`config.mk`:
```
export PLATFORM = asap7
export DESIGN_NAME = lab2_serial_sub_ctrl_flat
export DESIGN_NICKNAME = d
export VERILOG_FILES = /design/src/rtl/lab2_pkg.sv /design/src/rtl/lab2_serial_sub_ctrl_if.sv /design/src/rtl/lab2_full_sub_bit.sv /design/src/rtl/lab2_half_sub.sv /design/src/rtl/lab2_serial_sub_ctrl.sv /design/src/flat_wrapper.sv
export SDC_FILE = /design/constraint.sdc
export NUM_CORES = 1
export LEC_CHECK = 0
export BUFFER_PORTS_ARGS = -buffer_cell BUFx4_ASAP7_75t_R
export CORE_UTILIZATION = 40
export CORNER = BC
export CTS_CLUSTER_DIAMETER = 15
export CTS_CLUSTER_SIZE = 28
export DETAILED_ROUTE_END_ITERATION = 6
export PLACE_DENSITY = 0.74
export SYNTH_ARGS = -nofsm -noshare
export SYNTH_HDL_FRONTEND = slang
export SYNTH_SLANG_ARGS = --single-unit
```
`constraint.sdc`:
```
# times in ps, capacitances in fF
create_clock -name clk -period 306 [get_ports clk]
set_clock_uncertainty 5 [all_clocks]
set_input_delay 76.5 -clock clk [delete_from_list [all_inputs] [get_ports clk]]
set_output_delay 76.5 -clock clk [all_outputs]
set_load 3 [all_outputs]
```
`src/rtl/lab2_pkg.sv`:
```
// lab2_pkg: shared state encoding and default operand width for the serial subtractor
package lab2_pkg;
   localparam int WIDTH_DEF = 4;
   typedef enum logic [1:0] {
      IDLE = 2'd0,
      RUN  = 2'd1,
      DONE = 2'd2
   } state_e;
endpackage

```
`src/rtl/lab2_serial_sub_ctrl_if.sv`:
```
// lab2_serial_sub_ctrl_if: request/result bundle
// master drives start/a/b and observes diff/borrow/busy/done; slave is the controller side
interface lab2_serial_sub_ctrl_if import lab2_pkg::*; #(parameter int WIDTH = WIDTH_DEF);
   logic             start;
   logic [WIDTH-1:0] a;
   logic [WIDTH-1:0] b;
   logic [WIDTH-1:0] diff;
   logic             borrow;
   logic             busy;
   logic             done;
   modport master (output start, a, b, input diff, borrow, busy, done);
   modport slave (input start, a, b, output diff, borrow, busy, done);
endinterface

```
`src/rtl/lab2_full_sub_bit.sv`:
```
// lab2_full_sub_bit: one-bit full subtractor from two half subtractors
// ports: x minuend bit, y subtrahend bit, bin borrow in, d difference, bout borrow out
module lab2_full_sub_bit (
   input  logic x,
   input  logic y,
   input  logic bin,
   output logic d,
   output logic bout
);
   logic d1, b1, b2;
   lab2_half_sub u_hs0 (.x(x), .y(y), .d(d1), .bo(b1));
   lab2_half_sub u_hs1 (.x(d1), .y(bin), .d(d), .bo(b2));
   assign bout = b1 | b2;
endmodule

```
`src/rtl/lab2_half_sub.sv`:
```
// lab2_half_sub: one-bit half subtractor
// ports: x minuend bit, y subtrahend bit, d difference, bo borrow out
module lab2_half_sub (
   input  logic x,
   input  logic y,
   output logic d,
   output logic bo
);
   assign d  = x ^ y;
   assign bo = ~x & y;
endmodule

```
`src/rtl/lab2_serial_sub_ctrl.sv`:
```
// lab2_serial_sub_ctrl: LSB-first bit-serial subtractor, one bit per clock
// ports: clk, reset (sync, active-high), bus (slave: start/a/b in, diff/borrow/busy/done out)
module lab2_serial_sub_ctrl import lab2_pkg::*; #(parameter int WIDTH = WIDTH_DEF) (
   input  logic                   clk,
   input  logic                   reset,
   lab2_serial_sub_ctrl_if.slave  bus
);
   localparam int CW = $clog2(WIDTH + 1);
   state_e           state_q, state_d;
   logic [WIDTH-1:0] a_q, a_d, b_q, b_d, diff_q, diff_d;
   logic             borrow_q, borrow_d;
   logic [CW-1:0]    cnt_q, cnt_d;
   logic             d, bout;
   lab2_full_sub_bit u_bit (.x(a_q[0]), .y(b_q[0]), .bin(borrow_q), .d(d), .bout(bout));
   always_comb begin
      state_d  = state_q;
      a_d      = a_q;
      b_d      = b_q;
      diff_d   = diff_q;
      borrow_d = borrow_q;
      cnt_d    = cnt_q;
      case (state_q)
         IDLE: if (bus.start) begin
            state_d  = RUN;
            a_d      = bus.a;
            b_d      = bus.b;
            borrow_d = 1'b0;
            cnt_d    = '0;
         end
         RUN: begin
            // diff fills from the MSB so bit 0 lands at the LSB after WIDTH shifts
            diff_d   = {d, diff_q[WIDTH-1:1]};
            a_d      = a_q >> 1;
            b_d      = b_q >> 1;
            borrow_d = bout;
            cnt_d    = cnt_q + CW'(1);
            state_d  = (cnt_q == CW'(WIDTH - 1)) ? DONE : RUN;
         end
         DONE:    state_d = IDLE;
         default: state_d = IDLE;
      endcase
   end
   always_ff @(posedge clk) begin
      if (reset) begin
         state_q  <= IDLE;
         a_q      <= '0;
         b_q      <= '0;
         diff_q   <= '0;
         borrow_q <= 1'b0;
         cnt_q    <= '0;
      end else begin
         state_q  <= state_d;
         a_q      <= a_d;
         b_q      <= b_d;
         diff_q   <= diff_d;
         borrow_q <= borrow_d;
         cnt_q    <= cnt_d;
      end
   end
   assign bus.diff   = diff_q;
   assign bus.borrow = borrow_q;
   assign bus.busy   = (state_q != IDLE);
   assign bus.done   = (state_q == DONE);
endmodule

```
`src/flat_wrapper.sv`:
```
// flat-port wrapper written by rule: the top's interface ports become plain ports
module lab2_serial_sub_ctrl_flat import lab2_pkg::*;
#(parameter int WIDTH = WIDTH_DEF)
  (clk, reset, bus_start, bus_a, bus_b, bus_diff, bus_borrow, bus_busy, bus_done);
  lab2_serial_sub_ctrl_if #(.WIDTH(WIDTH)) bus_i ();
  input  logic clk;
  input  logic reset;
  input wire logic [$bits(bus_i.start)-1:0] bus_start;
  input wire logic [$bits(bus_i.a)-1:0] bus_a;
  input wire logic [$bits(bus_i.b)-1:0] bus_b;
  output wire logic [$bits(bus_i.diff)-1:0] bus_diff;
  output wire logic [$bits(bus_i.borrow)-1:0] bus_borrow;
  output wire logic [$bits(bus_i.busy)-1:0] bus_busy;
  output wire logic [$bits(bus_i.done)-1:0] bus_done;
  assign bus_i.start = bus_start;
  assign bus_i.a = bus_a;
  assign bus_i.b = bus_b;
  assign bus_diff = bus_i.diff;
  assign bus_borrow = bus_i.borrow;
  assign bus_busy = bus_i.busy;
  assign bus_done = bus_i.done;
  lab2_serial_sub_ctrl #(.WIDTH(WIDTH)) u_core (.clk(clk), .reset(reset), .bus(bus_i));
endmodule
```
==> flow_metrics.env, run 1 <==
export IMPL_track_usage_pct=4.428
export IMPL_path_max_fanout=12
export IMPL_cts_num_sinks=18
export IMPL_n_fill_cell=161
export IMPL_layout_nets=121
export IMPL_num_rows=20
export IMPL_core_area_sq_um=30.33
export IMPL_insertion_delay_ps=33
export IMPL_hpwlAfterDp_um=155.7
export IMPL_intPower_w=0.0001363
export IMPL_vias=847
export IMPL_ios=18
export IMPL_period_needed_ps=256.9
export IMPL_tightest_slew_ps=79.14
export IMPL_ys_warn_count=1
export IMPL_syn_num_nets=105
export IMPL_hold_path_class="reg2reg"
export IMPL_grt_ovfl_total=0
export IMPL_drtAntennaViolNets=0
export IMPL_clockPowerShare_pct=26.4
export IMPL_wl_um=200
export IMPL_power_share_sequential_pct=53.3
export IMPL_first_pass_iters=3
export IMPL_die_area_sq_um=59.07
export IMPL_yosys_cell_types_count=23
export IMPL_syn_area_per_cell_sq_um=0.1391
export IMPL_ys_ff_latch=18
export IMPL_synthTopCellsByArea="DFFHQNx1 (41%), AOI221x1 (9.5%), OA21x2 (7.9%)"
export IMPL_gp_congestion=0.4599
export IMPL_crit_type="reg2out"
export IMPL_synthSimpleGateAreaFrac_pct=17.47
export IMPL_start_kind="flop"
export IMPL_grt_pass1_vias=796
export IMPL_comb_power_share_pct=20.3
export IMPL_synth_most_common_cell="DFFHQNx1"
export IMPL_ys_top_cells_by_count="DFFHQNx1 (18), INVx1 (12), OA21x2 (10), NAND2x1 (8), AOI221x1 (6)"
export IMPL_syn_inst=93
export IMPL_cts_path_max_buffers=2
export IMPL_drt_iter0_drc=48
export IMPL_synthAdderAreaFrac_pct=1.578
export IMPL_viasPerCell=5.723
export IMPL_status="completed"
export IMPL_cp_required_ps=225
export IMPL_n_antenna_cell=0
export IMPL_slew_violations=0
export IMPL_p_total_w=0.0001881
export IMPL_power_density_mw_per_mm2=12200
export IMPL_cts_setup_buffers=0
export IMPL_timing_final_hold_violations=0
export IMPL_htree_num_levels=1
export IMPL_port_buffers=17
export IMPL_synth_xor_area_share_pct=0
export IMPL_yosys_most_used_dff="DFFHQNx1"
export IMPL_numCtsBuffers=3
export IMPL_async_flop_share_pct=0
export IMPL_cp_arrival_ps=175
export IMPL_yosysTopAreaCell="DFFHQNx1"
export IMPL_swShare_pct=27.50
export IMPL_max_freq_ghz=3.893
export IMPL_setup_viol=0
export IMPL_synth_comb_area_leader="compound AO/OA/AOI/OAI gates"
export IMPL_synthesis_area_sq_um=12.93
export IMPL_cts_resized=0
export IMPL_fin_tns_setup_ps=0
export IMPL_wl_per_cell_um=1.351
export IMPL_ir_drop_uv=6099
export IMPL_end_kind="primary output"
export IMPL_drive_gt1_share_pct=40.74
export IMPL_grt_max_degree=18
export IMPL_cts_tree="done"
export IMPL_die_h_um=7.686
export IMPL_rsz0062_at_grt="no"
export IMPL_hold_buffers=0
export IMPL_start_util_pct=42.64
export IMPL_synth_compound_area_share_pct=29.31
export IMPL_fin_crit_sh_pct=83.94
export IMPL_max_cap_violations=0
export IMPL_power_leakage_nw=8.570
export IMPL_relSlewSlack_pct=75.27
export IMPL_area_delta_synth_final_pct=19.17
export IMPL_seq_area_frac_synth_pct=40.59
export IMPL_drcViolationCount=0
export IMPL_die_x_um=7.686
export IMPL_synth_top_area_share_pct=40.59
export IMPL_power_net_switching_w=0.00005172
export IMPL_root_buffer="BUFx2"
export IMPL_grt_pass1_wl_um=331
export IMPL_clk_pin_slew_ps=23
-- metrics by stage --
stage / util, % / cell area [sq um] / hold WS [ps] / setup slack, ps / cells
finish: 50.82 / 15.41 / 37.09 / 49.15 / 148
global route: 50.82 / 15.41 / 38.51 / 43.51 / 148
CTS: 50.82 / 15.41 / 37.67 / 49.53 / 148
detailed placement: 49.71 / 15.08 / 36.70 / 89.10 / 144
global placement: 49.71 / 15.08 / 36.79 / 92.64 / 144
floorplan: - / 12.93 / 35.23 / 128.8 / 93
-- registers in the layout, summed over array words and instances, names as in the netlist --
register and cells:
u_core.state_q 2, u_core.b_q 4, u_core.a_q 4, u_core.cnt_q 3, u_core.bus.diff 4, u_core.bus.borrow 1
-- critical path, stage by stage (launching register included) --
cell and delay [ps]:
DFFHQNx1 73, INVx1 27, AND2x2 21, BUFx4 20
-- power by group through the flow --
stage | combinational, W | clock, W | sequential (W)
3_5_place_dp | 0.0000384 | 0 | 0.000104
6_report | 0.0000382 | 0.0000496 | 0.000100
2_1_floorplan | 0.0000320 | 0 | 0.000102
5_1_grt | 0.0000399 | 0.0000528 | 0.000101
4_1_cts | 0.0000385 | 0.0000505 | 0.000100
3_3_place_gp | 0.0000383 | 0 | 0.000104
-- area by class of cell --
type                    instances  area [sq um]  area share [%]
multi-input cells              55         6.255           40.59
inverters                      14        0.6707           4.352
clock buffers                   4        0.3353           2.176
flip-flops and latches         18         5.249           34.06
well taps                      40         1.166           7.569
repair buffers                 17         1.735           11.26
-- path summary, 6_finish.rpt --
path | startpoint | end | slack, ps | cells after the start
worst max-delay path | u_core.state_q[1] | bus_done | 49 | 3
worst max register to register | u_core.state_q[1] | u_core.cnt_q[2] | 124 | 3
worst min-delay path | u_core.b_q[2] | u_core.b_q[2] | 37 | 1
worst min register to register | u_core.b_q[2] | u_core.b_q[2] | 37 | 1
-- per-layer routing --
layer	global-route usage, %	routed length [um]	vias up
M7	0	0	-
M6	0	0	0
M5	2.453	13	0
M4	1.696	17	13
M3	7.668	91	40
M2	10.08	78	442
M1	-	-	352
-- logic make-up after synthesis --
| logic type | after synthesis |
|---|---|
| AND/OR/NAND/NOR | 24 |
| buffers and inverters | 20 |
| adder cells (fa/ha/maj) | 1 |
| AO/OA/AOI/OAI | 30 |
| flip-flops | 18 |
-- placed cells by master, fill, tap and decap left out --
cell type and n:
AND2x2 3, AND3x1 2, AND4x2 2, AO21x1 5, AO33x2 1, AOI21x1 3, AOI221x1 6, BUFx2 3
BUFx4 17, BUFx4f 1, DFFHQNx1 18, FAx1 1, INVx1 12, INVx2 1, INVx4 1, NAND2x1 8
NAND2x2 1, NOR2x1 1, OA211x2 4, OA21x2 10, OAI22x1 1, OR3x1 5, OR4x1 1, OR5x1 1
(Power assumes the default switching activity.)
==> inputs of run 2 (changes only) <==
clock period = 263 ps   (was 306 ps; I/O delays follow)
==> flow_metrics.env, run 2 (synthesis results as in run 1) <==
export IMPL_crit_type="reg2out"
export IMPL_cts_resized=0
export IMPL_path_max_fanout=12
export IMPL_htree_num_levels=1
export IMPL_num_rows=20
export IMPL_hold_path_class="reg2reg"
export IMPL_port_buffers=17
export IMPL_ir_drop_uv=5446
export IMPL_die_x_um=7.686
export IMPL_crit_path_max_incr_delay_ps=39
export IMPL_die_area_sq_um=59.07
export IMPL_relSlewSlack_pct=77.03
export IMPL_r2r_end="u_core.state_q[1]"
export IMPL_grt_pass1_wl_um=347
export IMPL_grt_pass1_vias=862
export IMPL_power_leakage_nw=8.726
export IMPL_drcViolationCount=0
export IMPL_cts_tree="done"
export IMPL_n_fill_cell=174
export IMPL_track_usage_pct=4.637
export IMPL_rrSetupSlack_ps=97
export IMPL_n_antenna_cell=0
export IMPL_drive_gt1_share_pct=41.28
export IMPL_max_cap_violations=0
export IMPL_vias=865
export IMPL_p_total_w=0.0002194
export IMPL_layout_common_cells="DFFHQNx1 (18), BUFx4 (17), INVx1 (12)"
export IMPL_drt_iter0_drc=45
export IMPL_ios=18
export IMPL_first_pass_iters=2
export IMPL_hp_start="u_core.b_q[2]"
export IMPL_crit_path_top_delay_cell="DFFHQNx1"
export IMPL_drt_m2_wl_um=81
export IMPL_power_density_mw_per_mm2=14150
export IMPL_setup_viol=0
export IMPL_hpwlAfterDp_um=157.1
export IMPL_grt_max_degree=18
export IMPL_wl_um=208
export IMPL_hold_buffers=0
export IMPL_cts_setup_buffers=0
export IMPL_viasPerCell=5.805
export IMPL_tightest_slew_ps=73.52
export IMPL_period_needed_ps=223.7
export IMPL_insertion_delay_ps=34
export IMPL_layout_nets=122
export IMPL_cp_required_ps=192
export IMPL_cp_arrival_ps=153
export IMPL_root_buffer="BUFx2"
export IMPL_whs_path_depth=1
export IMPL_final_common_cell="DFFHQNx1"
export IMPL_rsz0062_at_grt="no"
export IMPL_timing_final_hold_violations=0
export IMPL_fin_tns_setup_ps=0
export IMPL_die_h_um=7.686
export IMPL_hold_ws_ps=37.33
export IMPL_m4_length_um=18
export IMPL_crit_buf_inv=3
export IMPL_end_kind="primary output"
export IMPL_fin_crit_sh_pct=85.07
export IMPL_max_freq_ghz=4.470
export IMPL_utilization_pct=51.11
export IMPL_clk_pin_slew_ps=24
export IMPL_drtAntennaViolNets=0
export IMPL_cp_top_family="buffers and inverters"
export IMPL_cts_num_sinks=18
export IMPL_core_area_sq_um=30.33
export IMPL_start_kind="flop"
export IMPL_area_delta_synth_final_pct=19.85
export IMPL_start_util_pct=42.64
export IMPL_critPathLaunch="u_core.state_q[1]"
export IMPL_wl_per_cell_um=1.396
export IMPL_r2r_start="u_core.state_q[0]"
export IMPL_crit_chain="BUFx3, INVx1, AND2x2, BUFx4"
export IMPL_wl_m3_um=93
export IMPL_holdPathEnd="u_core.b_q[2]"
export IMPL_gp_congestion=0.4573
export IMPL_status="completed"
export IMPL_numCtsBuffers=3
export IMPL_slew_violations=0
export IMPL_cts_path_max_buffers=2
export IMPL_ff2ff_path_depth=4
export IMPL_grt_ovfl_total=0
[run 2: cell types whose count changed in the layout (fill, tap and decap cells not counted)]
cell	before	now
BUFx3	0	1
[run 2: layout make-up]
class,count,area (sq um),area share [%]
timing repair buffer,18,1.823,11.76
inverter,14,0.6707,4.327
sequential,18,5.249,33.87
multi-input combinational,55,6.255,40.36
tap,40,1.166,7.526
clock buffer,4,0.3353,2.164
[run 2: through the flow]
| stage | cell area, sq um | cells | setup slack (ps) |
|---|---|---|---|
| 2_1_floorplan | 12.93 | 93 | 96.52 |
| 3_3_place_gp | 15.16 | 145 | 81.56 |
| 3_5_place_dp | 15.16 | 145 | 79.78 |
| 4_1_cts | 15.50 | 149 | 39.65 |
| 5_1_grt | 15.50 | 149 | 34.74 |
| 6_report | 15.50 | 149 | 39.26 |
[run 2: worst max-delay path by stage]
stage,to,depth (start not counted)
2_1_floorplan,u_core.cnt_q[2],4
3_3_place_gp,bus_done,4
3_5_place_dp,bus_done,4
4_1_cts,bus_done,4
5_1_grt,bus_done,4
6_report,bus_done,4
[run 2: per-layer routing]
metal	GRT usage (%)	share of wire (%)	vias to the layer above
M1	-	-	354
M2	10.01	39	451
M3	8.147	45	45
M4	1.696	8.7	15
M5	3.102	7.2	0
M6	0	0	0
M7	0	0	-
[run 2: where the power goes]
group | total [W] | switching (W) | internal [W]
sequential | 0.000117 | 0.00000591 | 0.000111
combinational | 0.0000446 | 0.0000213 | 0.0000233
clock | 0.0000582 | 0.0000335 | 0.0000246
total | 0.000219 | 0.0000607 | 0.000159
[run 2: worst reg2reg max path, stage delays in order, from the launching register on]
cell,delay [ps]
DFFHQNx1,67
INVx4,19
NAND2x2,23
OR5x1,41
INVx2,6
==> inputs of run 3 (changes only) <==
CORE_UTILIZATION = 54   (was 40)
PLACE_DENSITY = 0.91   (was 0.74)
==> flow_metrics.env, run 3 (synthesis results as in run 1) <==
export IMPL_die_x_um=6.893
export IMPL_ir_drop_uv=5914
export IMPL_path_max_fanout=12
export IMPL_cts_tree="done"
export IMPL_seq_area_sq_um=5.249
export IMPL_n_antenna_cell=0
export IMPL_gp_congestion=0.4709
export IMPL_power_net_switching_w=0.00006030
export IMPL_power_share_sequential_pct=53.2
export IMPL_drcViolationCount=0
export IMPL_setup_viol=0
export IMPL_die_area_sq_um=47.51
export IMPL_power_leakage_nw=8.726
export IMPL_cp_required_ps=192
export IMPL_utilization_pct=68.69
export IMPL_multi_input_area_sq_um=6.255
export IMPL_timing_final_hold_violations=0
export IMPL_area_delta_synth_final_pct=18.49
export IMPL_insertion_delay_ps=34
export IMPL_hpwlAfterDp_um=157.6
export IMPL_layout_common_cells="DFFHQNx1 (18), BUFx4 (17), INVx1 (12)"
export IMPL_track_usage_pct=5.548
export IMPL_grt_pass1_vias=865
export IMPL_hp_start="u_core.b_q[0]"
export IMPL_n_fill_cell=99
export IMPL_cts_path_max_buffers=2
export IMPL_period_needed_ps=224.0
export IMPL_wl_per_cell_um=1.406
export IMPL_htree_num_levels=1
export IMPL_hold_buffers=0
export IMPL_drt_iter0_drc=30
export IMPL_first_pass_iters=2
export IMPL_layout_nets=122
export IMPL_status="completed"
export IMPL_cts_setup_buffers=0
export IMPL_drive_gt1_share_pct=41.28
export IMPL_rsz0062_at_grt="no"
export IMPL_crit_type="reg2out"
export IMPL_grt_pass1_wl_um=350
export IMPL_wl_um=201
export IMPL_port_buffers=17
export IMPL_clk_pin_slew_ps=23
export IMPL_max_cap_violations=0
export IMPL_power_density_mw_per_mm2=14290
export IMPL_start_kind="flop"
export IMPL_cts_resized=0
export IMPL_clockPowerShare_pct=26.3
export IMPL_r2r_start="u_core.state_q[0]"
export IMPL_hold_path_class="reg2reg"
export IMPL_final_common_cell="DFFHQNx1"
export IMPL_rrSetupSlack_ps=95
export IMPL_num_rows=17
export IMPL_drtAntennaViolNets=0
export IMPL_cts_num_sinks=18
export IMPL_numCtsBuffers=3
export IMPL_swShare_pct=27.55
export IMPL_die_h_um=6.893
export IMPL_end_kind="primary output"
export IMPL_tightest_slew_ps=73.16
export IMPL_comb_power_share_pct=20.5
export IMPL_fin_ws_ps=39.02
export IMPL_slew_violations=0
export IMPL_fin_tns_setup_ps=0
export IMPL_place_ws_ps=80.17
export IMPL_start_util_pct=57.97
export IMPL_core_area_sq_um=22.31
export IMPL_cp_arrival_ps=153
export IMPL_viasPerCell=6.154
export IMPL_fin_crit_sh_pct=85.17
export IMPL_critPathLaunch="u_core.state_q[1]"
export IMPL_vias=880
export IMPL_relSlewSlack_pct=77.14
export IMPL_grt_ovfl_total=0
export IMPL_stdcell_area_sq_um=15.32
export IMPL_placedInstanceArea_sq_um=14.99
export IMPL_p_total_w=0.0002189
export IMPL_intPower_w=0.0001586
export IMPL_root_buffer="BUFx2"
export IMPL_ios=18
export IMPL_max_freq_ghz=4.465
export IMPL_grt_max_degree=18
[run 3: power groups by stage]
stage          Sequential, W  Combinational (W)  Clock (W)
3_3_place_gp        0.000120          0.0000444          0
5_1_grt             0.000117          0.0000467  0.0000611
4_1_cts             0.000117          0.0000450  0.0000586
6_report            0.000117          0.0000448  0.0000576
2_1_floorplan       0.000119          0.0000373          0
3_5_place_dp        0.000121          0.0000449          0
[run 3: path summary, 6_finish.rpt]
kind | to | depth (start not counted)
worst max-delay path | bus_done | 4
worst max register to register | u_core.state_q[1] | 4
worst min-delay path | u_core.b_q[0] | 1
worst min register to register | u_core.b_q[0] | 1
[run 3: through the flow]
step / cells / hold WS, ps
3_5_place_dp: 139 / 37.10
4_1_cts: 143 / 37.98
2_1_floorplan: 93 / 35.23
6_report: 143 / 37.73
5_1_grt: 143 / 38.38
3_3_place_gp: 139 / 36.69
[run 3: critical path: stages, from the launching register on]
cell and delay (ps):
DFFHQNx1 39, BUFx3 23, INVx1 18, AND2x2 18
BUFx4 20
[run 3: layout make-up]
type	instances	share of cell area, %
multi-input cells	55	40.82
flip-flops and latches	18	34.25
repair buffers	18	11.89
well taps	34	6.470
inverters	14	4.377
clock buffers	4	2.188
[run 3: routing by layer]
layer	wire length [um]	vias to the layer above	global-route usage (%)
M4	14	15	2.144
M7	0	-	0
M2	76	455	11.92
M3	97	56	10.41
M6	0	0	0
M1	-	354	-
M5	13	0	2.802
